### src/rtl/div_arbiter_if.sv
// Requester and divider-side signal bundle for div_arbiter.
// The slave modport is the arbiter; the master modport is its environment.
interface div_arbiter_if #(
  parameter int unsigned NUM_REQ = 2,
  parameter int unsigned DW      = 32
);
  logic [NUM_REQ-1:0]    req_valid;
  logic [NUM_REQ*DW-1:0] req_dividend;
  logic [NUM_REQ*DW-1:0] req_divisor;
  logic [NUM_REQ-1:0]    req_ready;
  logic [NUM_REQ-1:0]    rsp_valid;
  logic [DW-1:0]         rsp_quotient;
  logic                  rsp_err;
  logic                  div_start;
  logic [DW-1:0]         div_dividend;
  logic [DW-1:0]         div_divisor;
  logic [DW-1:0]         div_quotient;
  logic                  div_complete;

  modport slave (
    input  req_valid, req_dividend, req_divisor, div_quotient, div_complete,
    output req_ready, rsp_valid, rsp_quotient, rsp_err, div_start, div_dividend, div_divisor
  );

  modport master (
    output req_valid, req_dividend, req_divisor, div_quotient, div_complete,
    input  req_ready, rsp_valid, rsp_quotient, rsp_err, div_start, div_dividend, div_divisor
  );
endinterface

### src/rtl/div_arbiter.sv
// Round-robin sharing of one sequential divider between NUM_REQ requesters,
// with divide-by-zero short-circuit and a watchdog on divider completion.
module div_arbiter #(
  parameter int unsigned NUM_REQ = 2,
  parameter int unsigned DW      = 32,
  parameter int unsigned TIMEOUT = 1023
) (
  input logic          clk,
  input logic          rst_n,
  div_arbiter_if.slave bus
);
  localparam int unsigned IW = (NUM_REQ > 1) ? $clog2(NUM_REQ) : 1;
  localparam int unsigned CW = $clog2(TIMEOUT + 1);

  localparam logic [1:0] IDLE  = 2'd0;
  localparam logic [1:0] ISSUE = 2'd1;
  localparam logic [1:0] WAIT  = 2'd2;
  localparam logic [1:0] RESP  = 2'd3;

  logic [1:0]         state_q, state_d;
  logic [IW-1:0]      rr_q, rr_d, owner_q, owner_d;
  logic [CW-1:0]      cnt_q, cnt_d;
  logic [DW-1:0]      dividend_q, dividend_d, divisor_q, divisor_d, quot_q, quot_d;
  logic               err_q, err_d;
  logic [NUM_REQ-1:0] ready_q, ready_d;
  logic [NUM_REQ-1:0] rsp_valid;

  logic [DW-1:0] req_dvd [NUM_REQ];
  logic [DW-1:0] req_dvs [NUM_REQ];

  for (genvar k = 0; k < NUM_REQ; k++) begin : g_unpack
    assign req_dvd[k] = bus.req_dividend[k*DW +: DW];
    assign req_dvs[k] = bus.req_divisor[k*DW +: DW];
  end

  // First valid requester at or after rr_q, wrapping.
  logic          found;
  logic [IW-1:0] win, idx;
  always_comb begin
    found = 1'b0;
    win   = '0;
    idx   = '0;
    for (int unsigned i = 0; i < NUM_REQ; i++) begin
      idx = IW'((32'(rr_q) + i) % NUM_REQ);
      if (!found && bus.req_valid[idx]) begin
        found = 1'b1;
        win   = idx;
      end
    end
  end

  always_comb begin
    state_d    = state_q;
    rr_d       = rr_q;
    owner_d    = owner_q;
    cnt_d      = cnt_q;
    dividend_d = dividend_q;
    divisor_d  = divisor_q;
    quot_d     = quot_q;
    err_d      = err_q;
    ready_d    = '0;
    case (state_q)
      IDLE: begin
        if (found) begin
          ready_d[win] = 1'b1;
          dividend_d   = req_dvd[win];
          divisor_d    = req_dvs[win];
          owner_d      = win;
          rr_d         = IW'((32'(win) + 1) % NUM_REQ);
          if (req_dvs[win] == '0) begin
            err_d   = 1'b1;
            quot_d  = '1;
            state_d = RESP;
          end else begin
            err_d   = 1'b0;
            state_d = ISSUE;
          end
        end
      end
      ISSUE: begin
        cnt_d   = '0;
        state_d = WAIT;
      end
      WAIT: begin
        if (bus.div_complete) begin
          quot_d  = bus.div_quotient;
          err_d   = 1'b0;
          state_d = RESP;
        end else begin
          cnt_d = cnt_q + CW'(1);
          if (cnt_q == CW'(TIMEOUT - 1)) begin
            quot_d  = '1;
            err_d   = 1'b1;
            state_d = RESP;
          end
        end
      end
      RESP:    state_d = IDLE;
      default: state_d = IDLE;
    endcase
  end

  always_ff @(posedge clk or negedge rst_n) begin
    if (!rst_n) begin
      state_q    <= IDLE;
      rr_q       <= '0;
      owner_q    <= '0;
      cnt_q      <= '0;
      dividend_q <= '0;
      divisor_q  <= '0;
      quot_q     <= '0;
      err_q      <= 1'b0;
      ready_q    <= '0;
    end else begin
      state_q    <= state_d;
      rr_q       <= rr_d;
      owner_q    <= owner_d;
      cnt_q      <= cnt_d;
      dividend_q <= dividend_d;
      divisor_q  <= divisor_d;
      quot_q     <= quot_d;
      err_q      <= err_d;
      ready_q    <= ready_d;
    end
  end

  always_comb begin
    rsp_valid = '0;
    if (state_q == RESP) rsp_valid[owner_q] = 1'b1;
  end

  assign bus.req_ready    = ready_q;
  assign bus.rsp_valid    = rsp_valid;
  assign bus.rsp_quotient = (state_q == RESP) ? quot_q : '0;
  assign bus.rsp_err      = (state_q == RESP) && err_q;
  assign bus.div_start    = (state_q == ISSUE);
  assign bus.div_dividend = dividend_q;
  assign bus.div_divisor  = divisor_q;
endmodule
### src/flat_wrapper.sv
// flat-port wrapper written by rule: the top's interface ports become plain ports
module div_arbiter_flat 
#(
  parameter int unsigned NUM_REQ = 2,
  parameter int unsigned DW      = 32,
  parameter int unsigned TIMEOUT = 1023
)
  (clk, rst_n, bus_req_valid, bus_req_dividend, bus_req_divisor, bus_div_quotient, bus_div_complete, bus_req_ready, bus_rsp_valid, bus_rsp_quotient, bus_rsp_err, bus_div_start, bus_div_dividend, bus_div_divisor);
  div_arbiter_if #(.NUM_REQ(NUM_REQ), .DW(DW)) bus_i ();
  input logic clk;
  input logic rst_n;
  input wire logic [$bits(bus_i.req_valid)-1:0] bus_req_valid;
  input wire logic [$bits(bus_i.req_dividend)-1:0] bus_req_dividend;
  input wire logic [$bits(bus_i.req_divisor)-1:0] bus_req_divisor;
  input wire logic [$bits(bus_i.div_quotient)-1:0] bus_div_quotient;
  input wire logic [$bits(bus_i.div_complete)-1:0] bus_div_complete;
  output wire logic [$bits(bus_i.req_ready)-1:0] bus_req_ready;
  output wire logic [$bits(bus_i.rsp_valid)-1:0] bus_rsp_valid;
  output wire logic [$bits(bus_i.rsp_quotient)-1:0] bus_rsp_quotient;
  output wire logic [$bits(bus_i.rsp_err)-1:0] bus_rsp_err;
  output wire logic [$bits(bus_i.div_start)-1:0] bus_div_start;
  output wire logic [$bits(bus_i.div_dividend)-1:0] bus_div_dividend;
  output wire logic [$bits(bus_i.div_divisor)-1:0] bus_div_divisor;
  assign bus_i.req_valid = bus_req_valid;
  assign bus_i.req_dividend = bus_req_dividend;
  assign bus_i.req_divisor = bus_req_divisor;
  assign bus_i.div_quotient = bus_div_quotient;
  assign bus_i.div_complete = bus_div_complete;
  assign bus_req_ready = bus_i.req_ready;
  assign bus_rsp_valid = bus_i.rsp_valid;
  assign bus_rsp_quotient = bus_i.rsp_quotient;
  assign bus_rsp_err = bus_i.rsp_err;
  assign bus_div_start = bus_i.div_start;
  assign bus_div_dividend = bus_i.div_dividend;
  assign bus_div_divisor = bus_i.div_divisor;
  div_arbiter #(.NUM_REQ(NUM_REQ), .DW(DW), .TIMEOUT(TIMEOUT)) u_core (.clk(clk), .rst_n(rst_n), .bus(bus_i));
endmodule
### config.mk
export PLATFORM = asap7
export DESIGN_NAME = div_arbiter_flat
export DESIGN_NICKNAME = d
export VERILOG_FILES = /design/src/rtl/div_arbiter_if.sv /design/src/rtl/div_arbiter.sv /design/src/flat_wrapper.sv
export SDC_FILE = /design/constraint.sdc
export NUM_CORES = 1
export LEC_CHECK = 0
export ABC_AREA = 1
export BUFFER_PORTS_ARGS = -buffer_cell BUFx2_ASAP7_75t_R
export CAP_MARGIN = 40
export CORE_MARGIN = 1.2
export CORE_UTILIZATION = 56
export CORNER = WC
export CTS_CLUSTER_SIZE = 8
export DETAILED_ROUTE_END_ITERATION = 6
export GPL_ROUTABILITY_DRIVEN = 0
export PLACE_DENSITY = 0.88
export SLEW_MARGIN = 25
export SYNTH_ARGS = -nofsm -noshare
export SYNTH_HDL_FRONTEND = slang
export SYNTH_SLANG_ARGS = --single-unit
### constraint.sdc
# times in ps, capacitances in fF
create_clock -name clk -period 1440 [get_ports clk]
set_input_delay 288 -clock clk [delete_from_list [all_inputs] [get_ports clk]]
set_output_delay 288 -clock clk [all_outputs]
set_load 1 [all_outputs]
# Yosys cells after proc, flatten, opt, wreduce, memory -nomap -nowiden
# Index checks and enable logic that the tools add are counted.
[totals]
ram_bits = 0
n_memories = 0
latch_bits = 0
wordCells = 81
reg_bits = 113
mem_bits_ro = 0
[op_classes]
n_reduce_logical = 14
div_mod_pow = 0
muxes = 39
n_shift = 0
mul = 0
order_cmp = 7
bitwise = 1
n_eq_ne = 8
add_sub_neg = 3
[op_table]
columns = ["operator", "n"]
rows = [
  ["$mux W32", 11],
  ["$pmux W32 S2", 1],
  ["$logic_not A32 Y1", 1],
  ["$pmux W10 S2", 1],
  ["$mux W1", 14],
  ["$mux W2", 7],
  ["$add A10 B1 Y10 const B", 1],
  ["$eq A10 B10 Y1 const B", 1],
  ["$mux W10", 1],
  ["$lt A1 B2 Y1 const B", 4],
  ["$pmux W2 S4", 1],
  ["$reduce_and A2 Y1", 3],
  ["$eq A2 B2 Y1 const B", 2],
  ["$logic_and A1 B1 Y1", 4],
  ["$ne A2 B1 Y1 const B", 2],
  ["$reduce_and A4 Y1", 1],
  ["$reduce_bool A2 Y1", 2],
  ["$ne A3 B2 Y1 const B", 1],
  ["$reduce_and A3 Y1", 1],
  ["$add A1 B1 Y1 const B", 2],
  ["$demux W1 S1", 2],
  ["$eq A2 B1 Y1 const B", 1],
  ["$ge A1 B1 Y1 const B", 2],
  ["$ge A2 B2 Y1 const B", 1],
  ["5 further kinds", 5],
]

# Longest topological paths before layout
# Gate-level depths: netlist of the first run.
[logic_depth]
word_depth = 14
ltp_mapped = 13

# Worst setup path before layout of the first run
# No wires, ideal clock.
[synth_path]
path_type = "input to register"
from = "input port bus_req_valid[1]"
to = "register u_core.quot_q[14]"
setup_time_ps = 35.9
arrival_ps = 635.7
slack_ps = 768.4
stages = 13
cell_sequence = "BUFx6f -> INVx3 -> BUFx3 -> OAI21x1 -> NAND2x1 -> NOR2x1 -> NAND2x1 -> NOR2x1 -> NAND2x1 -> OAI21x1 -> BUFx6f -> AOI21x1 -> NOR2x1"
[synth_via]
elab_chain_cells = 13
word_cells_on_any_way = 18
cone_classes = "eq/ne: 2; mux: 11; bitwise: 1; reduce/logical: 4"
[synth_lines]
columns = ["element", "line", "rtl"]
rows = [
  ["start: declaration", "flat_wrapper.sv:12", "input wire logic [$bits(bus_i.req_valid)-1:0] bus_req_valid;"],
  ["$mux W1 (implied by the code) (2 in series)", "div_arbiter.sv:45", "if (!found && bus.req_valid[idx]) begin"],
  ["$mux W1", "div_arbiter.sv:45", ""],
  ["$logic_not A1 Y1", "div_arbiter.sv:45", ""],
  ["$logic_and A1 B1 Y1", "div_arbiter.sv:45", ""],
  ["$mux W1", "div_arbiter.sv:45", ""],
  ["$not A1 Y2 (implied by the code)", "div_arbiter.sv:70", "if (req_dvs[win] == '0) begin"],
  ["$mux W32 (implied by the code) (3 in series)", "div_arbiter.sv:70", ""],
  ["$logic_not A32 Y1", "div_arbiter.sv:70", ""],
  ["$ne A2 B1 Y1 (no line)", "--", ""],
  ["$reduce_and A4 Y1 (no line) (*)", "--", ""],
  ["end signal: assignment", "div_arbiter.sv:121", "quot_q <= quot_d;"],
  ["end: declaration", "div_arbiter.sv:23", "logic [DW-1:0] dividend_q, dividend_d, divisor_q, divisor_d, quot_q, quot_d;"],
]
# Every way passes the cells marked *; elsewhere a longest branch is shown, timed or not. The select of a mux whose other input is x is not followed.
# A chain may end at the register's enable or synchronous reset.

# Final worst setup path of the first run
[layout_path]
from = "input port bus_req_valid[0]"
to = "register u_core.quot_q[24]"
# The elaborated chain is that of the path after synthesis.

==> summary.md, run 1 <==
| Metric | Value |
|---|---|
| Die Width | `15.7 um` |
| P_int | `0.000265 W` |
| I/O pins | `267` |
| Hold path start | `u_core.cnt_q[9]$_DFFE_PN0P_` |
| Final number of setup-violating endpoints | `0` |
| Placeable Area | `171 um^2` |
| Syn Std Cell Area | `99.2 um^2` |
| Max incr delay on CP | `134 ps` |
| First-pass GRT wire length | `3700 um` |
| Largest net degree at the start of global routing | `80` |
| R2r startpoint | `u_core.rr_q$_DFFE_PN0P_` |
| Max-Cap Viols | `0` |
| FF+latch count, synth | `113` |
| Commonest non-fill, non-tap cell in the layout | `BUFx2` |
| Die area | `247 um^2` |
| Worst reg2reg path depth | `14` |
| Final hold vios | `0` |
| Most frequent cells in the layout | `275 x BUFx2, 156 x INVx1, 154 x NOR2x1` |
| GRT Util Overall | `11.8%` |
| Netlist cell types | `22` |
| Num CTS Buffers | `17` |
| Layout area overhead | `31.7%` |
| Hold depth | `1` |
| Clk buf depth | `2` |
| Syn_area_per_cell | `0.130 um^2` |
| RSZ-0062 raised after global routing | `no` |
| Logic pwr share | `48.4%` |
| Sequential Power Share | `33.1%` |
| PwrDens | `3350 mW/mm^2` |
| CTS hold repair buffers | `0` |
| Lkg Pwr | `1240 nW` |
| Setup_tns | `0 ps` |
| CTS tree | `built` |
| Post-DRT Antenna Nets | `0` |
| Setup crit end kind | `flip-flop` |
| Slew headroom | `29.7%` |
| Fillcell total | `852` |
| Nets | `1306` |
| Clock root cell | `BUFx4` |
| Worst-path fanout max | `24` |
| Fraction of layout cells with a size suffix above 1 | `29.5%` |
| Vias/cell | `6.33` |
| Detailed Route WL | `2410 um` |
| Detailed Route Iter0 Violations | `213` |
| Minimum clock period | `878 ps` |
| Fin crit share | `61.0%` |
| Worst setup SP type | `primary input` |
| Critical path, cell by cell | `BUFx2 > NAND2x2 > BUFx2 > BUFx10 > BUFx10 > NAND3x1 > NAND2x1 > NOR2x1 > NAND2x1 > NOR2x1 > NAND2x1 > OAI21x1 > BUFx2 > AOI21x1 > NOR2x1` |
| Vias in the first global route | `7467` |
| Drt pass-1 iters | `4` |
| Clock transition at path regs | `21 ps` |
| VDD IR max | `1090 uV` |
| Clock Skews | `7.97 ps` |
| Total setup buffers inserted after CTS | `0` |
| HPWL after DPL | `1900 um` |
| Post-synthesis sequential area ratio | `43.2%` |
| Cell row count | `48` |
| Wire length per cell | `1.93 um` |
| Vias | `7907` |
| Worst min-delay path class | `flip-flop to flip-flop` |
| Worst EP required | `1518 ps` |
| CTS resizes | `0` |
| Kind of critical path | `primary input to flip-flop` |
| Slew Limit Fails | `0` |
| Hold_ws | `82.2 ps` |
| Sw Ratio | `39.2%` |
| WP buf/inv | `5` |
| Syn. warnings | `1` |
| Cell count after synthesis | `765` |
| H-tree lvl count | `4` |
| R2R setup slack | `647 ps` |
| Slowest cell on crit path | `BUFx2` |
| Port Buffer Count | `266` |
| Grt ovf | `0` |
| Clock power frac | `18.5%` |
| Worst-skew pair later-pin latency | `123 ps` |
| Die Height | `15.7 um` |
| Worst-Margin Slew | `225 ps` |
| Endpoint, Worst Hold | `u_core.cnt_q[9]$_DFFE_PN0P_` |
| Diodes inserted | `0` |
| F_max | `1140 MHz` |
| Initial Utilization | `57.8%` |
| Outcome | `complete, no violations` |
| Largest delay contributor family on the critical path | `buffers and inverters` |
| R2R Path End | `u_core.quot_q[24]$_DFFE_PN0P_` |
| CP arrival | `956 ps` |
| # clock sinks | `113` |
| CP startpoint | `bus_req_valid[0]` |
| # DRC | `0` |
| Psw | `0.000172 W` |
==> routing by layer <==
layer | vias up | wire (um) | track usage [%]
M4 | 170 | 361 | 6.26
M5 | 0 | 187 | 5.59
M1 | 3037 | - | -
M7 | - | 0 | 0
M2 | 4020 | 767 | 24.3
M6 | 0 | 0 | 0
M3 | 680 | 1100 | 22.1
==> synth_stat cells, drive strengths merged <==
cell | count | area (um^2)
INV | 157 | 6.90
NOR2 | 154 | 13.5
DFFASRHQN | 113 | 42.8
AO21 | 54 | 4.72
NAND2 | 47 | 4.17
BUF | 45 | 4.04
AND3 | 44 | 3.85
AOI21 | 35 | 4.08
OAI21 | 35 | 4.08
NAND3 | 32 | 5.13
AO221 | 25 | 3.65
OA21 | 9 | 0.919
AND2 | 8 | 0.700
OR3 | 3 | 0.262
AO32 | 2 | 0.233
AND4 | 1 | 0.102
TIEHI | 1 | 0.0437
==> state kept, by name, indices dropped and copies added, names as in the netlist <==
register,flops
u_core.bus.div_dividend,32
u_core.bus.div_divisor,32
u_core.quot_q,32
u_core.cnt_q,10
u_core.bus.req_ready,2
u_core.state_q,2
u_core.err_q,1
u_core.owner_q,1
u_core.rr_q,1
==> power groups by stage <==
stage / clock [W] / combinational, W / sequential (W)
final: 0.0000810 / 0.000212 / 0.000145
after global routing: 0.0000844 / 0.000224 / 0.000147
after CTS: 0.0000816 / 0.000212 / 0.000145
after detailed placement: 0 / 0.000211 / 0.000146
after global placement: 0 / 0.000204 / 0.000146
after floorplan: 0 / 0.000154 / 0.000143
==> how the worst max path moves through the flow <==
| stage | endpoint | slack (ps) | cells past startpoint |
|---|---|---|---|
| 3_5_place_dp | u_core.quot_q[14]$_DFFE_PN0P_ | 461 | 13 |
| 3_3_place_gp | u_core.quot_q[5]$_DFFE_PN0P_ | 471 | 13 |
| 4_1_cts | u_core.quot_q[4]$_DFFE_PN0P_ | 575 | 13 |
| 5_1_grt | u_core.quot_q[5]$_DFFE_PN0P_ | 546 | 15 |
| 6_report | u_core.quot_q[24]$_DFFE_PN0P_ | 562 | 15 |
| 2_1_floorplan | u_core.quot_q[14]$_DFFE_PN0P_ | 768 | 13 |
==> stage by stage <==
stage	util (%)	setup slack, ps	instances	total power [W]	area, um^2
CTS	75.6	575	1246	0.000438	130
finish	76.2	562	1250	0.000438	131
global route	76.2	546	1250	0.000456	131
global placement	71.8	471	1205	0.000350	123
floorplan	-	768	877	0.000296	104
detailed placement	72.7	461	1214	0.000357	125
==> final cells by class <==
cell class	count	area (um^2)	area share (%)
Clock buffer	22	4.10	3.14
Clock inverter	10	0.919	0.703
Inverter	157	6.90	5.28
Multi-Input combinational cell	449	45.4	34.7
Sequential cell	113	42.8	32.8
Tap cell	96	2.80	2.14
Tie cell	113	4.94	3.78
Timing Repair Buffer	290	22.8	17.4
==> cell families after synthesis <==
kind of cell,count (synthesis),synth area share (%)
buffers and inverters,202,11.0
other,1,0.0441
flip-flops,113,43.2
AND/OR/NAND/NOR,289,27.9
AO/OA/AOI/OAI,160,17.8
No activity file was read; power rests on OpenSTA's default activity.
==> inputs of run 2 (changes only) <==
- CORE_UTILIZATION: 56 -> 47
- PLACE_DENSITY: 0.88 -> 0.79
- clock period: 1440 -> 720 ps (I/O delays scaled with it)
==> run 2 against run 1 <==
  * Core utilization is 13 points lower
  * Clock power is 91% higher
  * First-iteration DRC count is 5.2% lower
  * Largest cell class unchanged
  * Critical path depth is 9 lower
  * Global-route usage is 1.5 points lower
  * Worst hold slack worse by 64 ps
  * Sequential share of layout area is 0.13 points higher
  * Clock-buffer cell count is 2 lower
  * Non-clock buffer count is 4 lower
  * Register-to-register slack worse by 520 ps
  * Cell count is 0.48% higher
==> summary.md, run 2 (synthesis gave the netlist of run 1 again) <==
| Metric | Value |
|---|---|
| Worst EP required | `576 ps (-942 ps)` |
| Clock root cell | `BUFx4` |
| Wire length per cell | `1.94 um (+0.51%)` |
| Vias in the first global route | `7412 (-0.74%)` |
| Post-route cell area | `130 um^2 (-0.39%)` |
| Setup_tns | `0 ps (unchanged)` |
| Cell row count | `53 (+10%)` |
| F_max | `1460 MHz` |
| Max incr delay on CP | `113 ps (-21 ps)` |
| Fin cells | `1256 (+0.48%)` |
| Slew headroom | `30.5% (+0.85 points)` |
| CTS hold repair buffers | `0 (unchanged)` |
| Outcome | `complete, no violations` |
| Sw Ratio | `39.6% (+0.42 points)` |
| CTS resizes | `0 (unchanged)` |
| First-pass GRT wire length | `3760 um (+1.8%)` |
| Worst setup SP type | `flip-flop` |
| Die Height | `16.9 um (+7.8%)` |
| Clk buf depth | `2 (unchanged)` |
| Final number of setup-violating endpoints | `0 (unchanged)` |
| R2R setup slack | `125 ps (-522 ps)` |
| Grt ovf | `0 (unchanged)` |
| I/O pins | `267 (unchanged)` |
| Nets | `1302 (-0.31%)` |
| Lkg Pwr | `1220 nW (-1.8%)` |
| Fin crit share | `94.9%` |
| Clock Skews | `8.65 ps (+0.683 ps)` |
| Worst min-delay path class | `primary input to async pin` |
| Diodes inserted | `0 (unchanged)` |
| Psw | `0.000343 W (+100%)` |
| Placeable Area | `207 um^2 (+21%)` |
| CTS tree | `built` |
| Logic pwr share | `48.6% (+0.2 points)` |
| Largest net degree at the start of global routing | `73 (-8.8%)` |
| Post-DRT Antenna Nets | `0 (unchanged)` |
| Die Width | `16.9 um (+7.8%)` |
| Slew Limit Fails | `0 (unchanged)` |
| RSZ-0062 raised after global routing | `no` |
| Worst-Margin Slew | `222 ps (-2.73 ps)` |
| H-tree lvl count | `4 (unchanged)` |
| # DRC | `0 (unchanged)` |
| Clock transition at path regs | `22 ps (about the same)` |
| Detailed Route WL | `2440 um (+0.99%)` |
| HPWL after DPL | `1910 um (+0.93%)` |
| Final hold vios | `0 (unchanged)` |
| Initial Utilization | `47.9% (-10 points)` |
| Slowest cell on crit path | `DFFASRHQNx1` |
| Die area | `287 um^2 (+16%)` |
| Placed cell area | `125 um^2 (+0.15%)` |
| # clock sinks | `113 (unchanged)` |
| Detailed Route Iter0 Violations | `202 (-5.2%)` |
| Clock power frac | `17.9% (-0.6 points)` |
| Fillcell total | `1151 (+35%)` |
| Setup crit end kind | `output port` |
| P_int | `0.000522 W (+97%)` |
| Most frequent cells in the layout | `270 x BUFx2, 156 x INVx1, 154 x NOR2x1` |
| Critical path, cell by cell | `INVx1 > NAND2x1 > BUFx6f > BUFx6f > NOR2x1 > BUFx2` |
| Kind of critical path | `flip-flop to output port` |
| Sequential Power Share | `33.6% (+0.5 points)` |
| CP dominant cell by count | `BUFx6f` |
| Worst-path fanout max | `18 (-25%)` |
| Total setup buffers inserted after CTS | `0 (unchanged)` |
| Drt pass-1 iters | `4 (unchanged)` |
| Minimum clock period | `683 ps` |
| Dpl cells | `1222 (+0.66%)` |
| Port Buffer Count | `266 (unchanged)` |
| PwrDens | `6660 mW/mm^2 (+99%)` |
| Commonest non-fill, non-tap cell in the layout | `BUFx2` |
| Vias/cell | `6.27 (-0.83%)` |
| Fraction of layout cells with a size suffix above 1 | `29.3% (-0.25 points)` |
| GRT Util Overall | `10.3% (-1.5 points)` |
| VDD IR max | `2190 uV (+100%)` |
| Layout area overhead | `31.2%` |
| Num CTS Buffers | `17 (unchanged)` |
| CP arrival | `539 ps (-417 ps)` |
| Vias | `7879 (-0.35%)` |
| Max-Cap Viols | `0 (unchanged)` |
| Worst-skew pair later-pin latency | `123 ps (about the same)` |
## run 2: power by group through the flow
stage	combinational (W)	clock, W	sequential [W]
2_1_floorplan	0.000306	0	0.000285
3_3_place_gp	0.000415	0	0.000292
3_5_place_dp	0.000423	0	0.000293
4_1_cts	0.000423	0.000156	0.000291
5_1_grt	0.000448	0.000162	0.000296
6_report	0.000421	0.000155	0.000291
## run 2: area by class of cell
cell class,count,area [um^2],share of cell area (%)
tie cells,113,4.94,3.80
inverters,157,6.90,5.30
clock inverters,12,1.04,0.795
flip-flops and latches,113,42.8,32.9
repair buffers,286,22.3,17.1
clock buffers,20,3.69,2.83
well taps,106,3.09,2.38
multi-input cells,449,45.4,34.9
## run 2: worst paths after layout
| check | endpoint | cells after the start | startpoint |
|---|---|---|---|
| max in group asynchronous | u_core.bus.div_dividend[2]$_DFFE_PN0P_ | 4 | rst_n |
| min | u_core.bus.div_divisor[23]$_DFFE_PN0P_ | 1 | rst_n |
| max reg2reg | u_core.quot_q[30]$_DFFE_PN0P_ | 12 | u_core.rr_q$_DFFE_PN0P_ |
| max | bus_rsp_quotient[1] | 6 | u_core.state_q[0]$_DFFE_PN0P_ |
| min in group clk | u_core.bus.div_dividend[18]$_DFFE_PN0P_ | 2 | bus_req_dividend[18] |
| min reg2reg | u_core.cnt_q[9]$_DFFE_PN0P_ | 1 | u_core.cnt_q[9]$_DFFE_PN0P_ |
## run 2: critical path: cells and delay by family (launching register included)
family	cells	cell delay [ps]
flip-flops	1	113
buffers and inverters	4	190
AND/OR/NAND/NOR	2	104
## run 2: per-stage QoR
step | setup WS (ps) | hold slack (ps) | total power (W) | utilization (%)
global route | 11.6 | 12.4 | 0.000905 | 62.8
floorplan | 192 | 79.0 | 0.000592 | -
CTS | 37.0 | 53.7 | 0.000870 | 62.5
global placement | 73.9 | 81.6 | 0.000708 | 60.0
finish | 36.9 | 18.6 | 0.000867 | 62.8
detailed placement | 79.7 | 82.3 | 0.000715 | 60.3
## run 2: metal layers
metal	track usage [%]	routed length, um
M5	4.21	173
M3	18.1	1050
M2	22.5	851
M4	6.32	366
M6	0	0
M7	0	0
==> inputs of run 3 (changes only) <==
- CORE_UTILIZATION: 47 -> 45
- PLACE_DENSITY: 0.79 -> 0.76
==> run 3 against run 2 <==
  * Combinational power barely moved
  * First-iteration DRC count fell by 18%
  * Via count fell by 0.95%
  * Sequential power barely moved
  * Core utilization fell by 2.6 points
  * Global-route usage fell by 0.47 points
  * Wire length fell by 1.1%
  * Largest cell class unchanged
==> summary.md, run 3 (synthesis gave the netlist of run 1 again) <==
| Metric | Value |
|---|---|
| Outcome | `complete, no violations` |
| Clock Skews | `7.90 ps (-0.751 ps)` |
| Final number of setup-violating endpoints | `0 (unchanged)` |
| Post-DRT Antenna Nets | `0 (unchanged)` |
| Clock transition at path regs | `22 ps (about the same)` |
| Most used routing layer | `M2` |
| GRT Util Overall | `9.80% (-0.47 points)` |
| Multi-input gate area | `45.4 um^2 (unchanged)` |
| Lkg Pwr | `1220 nW (-0.59%)` |
| GR Util M2 | `21.5% (-1.0 points)` |
| Fraction of layout cells with a size suffix above 1 | `29.1% (-0.18 points)` |
| Cell row count | `54 (+1.9%)` |
| Wire length per cell | `1.92 um (-1.1%)` |
| Worst min-delay path class | `primary input to async pin` |
| PwrDens | `6730 mW/mm^2 (+1.1%)` |
| Most frequent cells in the layout | `270 x BUFx2, 156 x INVx1, 154 x NOR2x1` |
| CTS hold repair buffers | `0 (unchanged)` |
| Clk buf depth | `2 (unchanged)` |
| CTS tree | `built` |
| Diodes inserted | `0 (unchanged)` |
| I/O pins | `267 (unchanged)` |
| Die Height | `17.2 um (+1.9%)` |
| Layout area overhead | `30.9%` |
| # DRC | `0 (unchanged)` |
| Num CTS Buffers | `17 (unchanged)` |
| Port Buffer Count | `266 (unchanged)` |
| Detailed Route Iter0 Violations | `166 (-18%)` |
| H-tree lvl count | `4 (unchanged)` |
| Setup_tns | `0 ps (unchanged)` |
| Hold_ws | `41.9 ps (+23.3 ps)` |
| Worst setup SP type | `flip-flop` |
| Worst-skew pair later-pin latency | `122 ps (about the same)` |
| Total setup buffers inserted after CTS | `0 (unchanged)` |
| VDD IR max | `2290 uV (+4.6%)` |
| Slowest cell on crit path | `DFFASRHQNx1` |
| First-pass GRT wire length | `3770 um (+0.24%)` |
| Reg area | `42.8 um^2 (unchanged)` |
| RSZ-0062 raised after global routing | `no` |
| Fillcell total | `1187 (+3.1%)` |
| Drt pass-1 iters | `4 (unchanged)` |
| Largest delay contributor family on the critical path | `buffers and inverters` |
| Kind of critical path | `flip-flop to output port` |
| M3 global-route usage | `16.7% (-1.4 points)` |
| # clock sinks | `113 (unchanged)` |
| Critical path, cell by cell | `INVx1 > NAND2x1 > BUFx6f > NOR2x1 > BUFx2` |
| Clock root cell | `BUFx4` |
| Minimum clock period | `669 ps (-14.4 ps)` |
| Worst EP required | `576 ps (about the same)` |
| CP arrival | `525 ps (-14 ps)` |
| HPWL after DPL | `1890 um (-1.4%)` |
| Initial Utilization | `46.0% (-1.9 points)` |
| Grt ovf | `0 (unchanged)` |
| Vias in the first global route | `7322 (-1.2%)` |
| Nets | `1299 (-0.23%)` |
| Vias | `7804 (-0.95%)` |
| Final hold vios | `0 (unchanged)` |
| Largest net degree at the start of global routing | `63 (-14%)` |
| M4 usage | `5.86% (-0.45 points)` |
| F_max | `1500 MHz (+2.2%)` |
| Vias/cell | `6.22 (-0.87%)` |
| CTS resizes | `0 (unchanged)` |
| Placeable Area | `216 um^2 (+4.2%)` |
| WP buf/inv | `3 (-1)` |
| Detailed Route WL | `2410 um (-1.1%)` |
| Worst-path fanout max | `27 (+9)` |
| Fin crit share | `92.9% (-2.0 points)` |
| Max-Cap Viols | `0 (unchanged)` |
| Worst-Margin Slew | `217 ps (-4.96 ps)` |
| Slew headroom | `32.1% (+1.6 points)` |
| Max incr delay on CP | `113 ps (about the same)` |
| Commonest non-fill, non-tap cell in the layout | `BUFx2` |
| Setup crit end kind | `output port` |
| Die Width | `17.2 um (+1.9%)` |
| Die area | `297 um^2 (+3.8%)` |
| Slew Limit Fails | `0 (unchanged)` |
==> run 3: path summary, 6_finish.rpt <==
check,from,endpoint,slack [ps],depth (start not counted)
min,rst_n,u_core.quot_q[9]$_DFFE_PN0P_,42,1
max reg2reg,u_core.rr_q$_DFFE_PN0P_,u_core.quot_q[13]$_DFFE_PN0P_,119,12
max in group asynchronous,rst_n,u_core.bus.div_divisor[28]$_DFFE_PN0P_,468,2
min reg2reg,u_core.cnt_q[9]$_DFFE_PN0P_,u_core.cnt_q[9]$_DFFE_PN0P_,82,1
min in group clk,bus_req_dividend[6],u_core.bus.div_dividend[6]$_DFFE_PN0P_,55,2
max,u_core.state_q[0]$_DFFE_PN0P_,bus_rsp_valid[0],51,5
==> run 3: per-layer routing <==
metal / routed length [um] / part of all wire (%) / up-vias
M2: 864 / 36 / 4054
M6: 0 / 0 / 0
M3: 1020 / 42 / 573
M4: 343 / 14 / 154
M7: 0 / 0 / -
M5: 179 / 7.4 / 0
M1: - / - / 3023
==> run 3: where the power goes <==
group	leakage [nW]	internal [W]	total, W	switching (W)
Clock	101	0.000100	0.000166	0.0000655
Combinational	837	0.000189	0.000418	0.000228
Sequential	277	0.000242	0.000291	0.0000480
Total	1220	0.000532	0.000874	0.000341
==> run 3: area by class of cell <==
class                           instances  share of cell area, %
Multi-Input combinational cell        449                   34.9
Sequential cell                       113                   33.0
Timing Repair Buffer                  283                   16.6
Inverter                              157                   5.31
Tie cell                              113                   3.81
Clock buffer                           22                   3.26
Tap cell                              108                   2.42
Clock inverter                         10                  0.685
==> run 3: through the flow <==
stage | total power, W | area (um^2) | std cells | worst slack [ps] | util, %
after detailed placement | 0.000713 | 125 | 1223 | 78.7 | 57.8
after global routing | 0.000912 | 130 | 1255 | 30.6 | 60.2
after global placement | 0.000708 | 124 | 1221 | 72.7 | 57.7
after floorplan | 0.000592 | 104 | 877 | 192 | -
after CTS | 0.000880 | 130 | 1255 | 51.0 | 60.2
final | 0.000874 | 130 | 1255 | 51.3 | 60.2
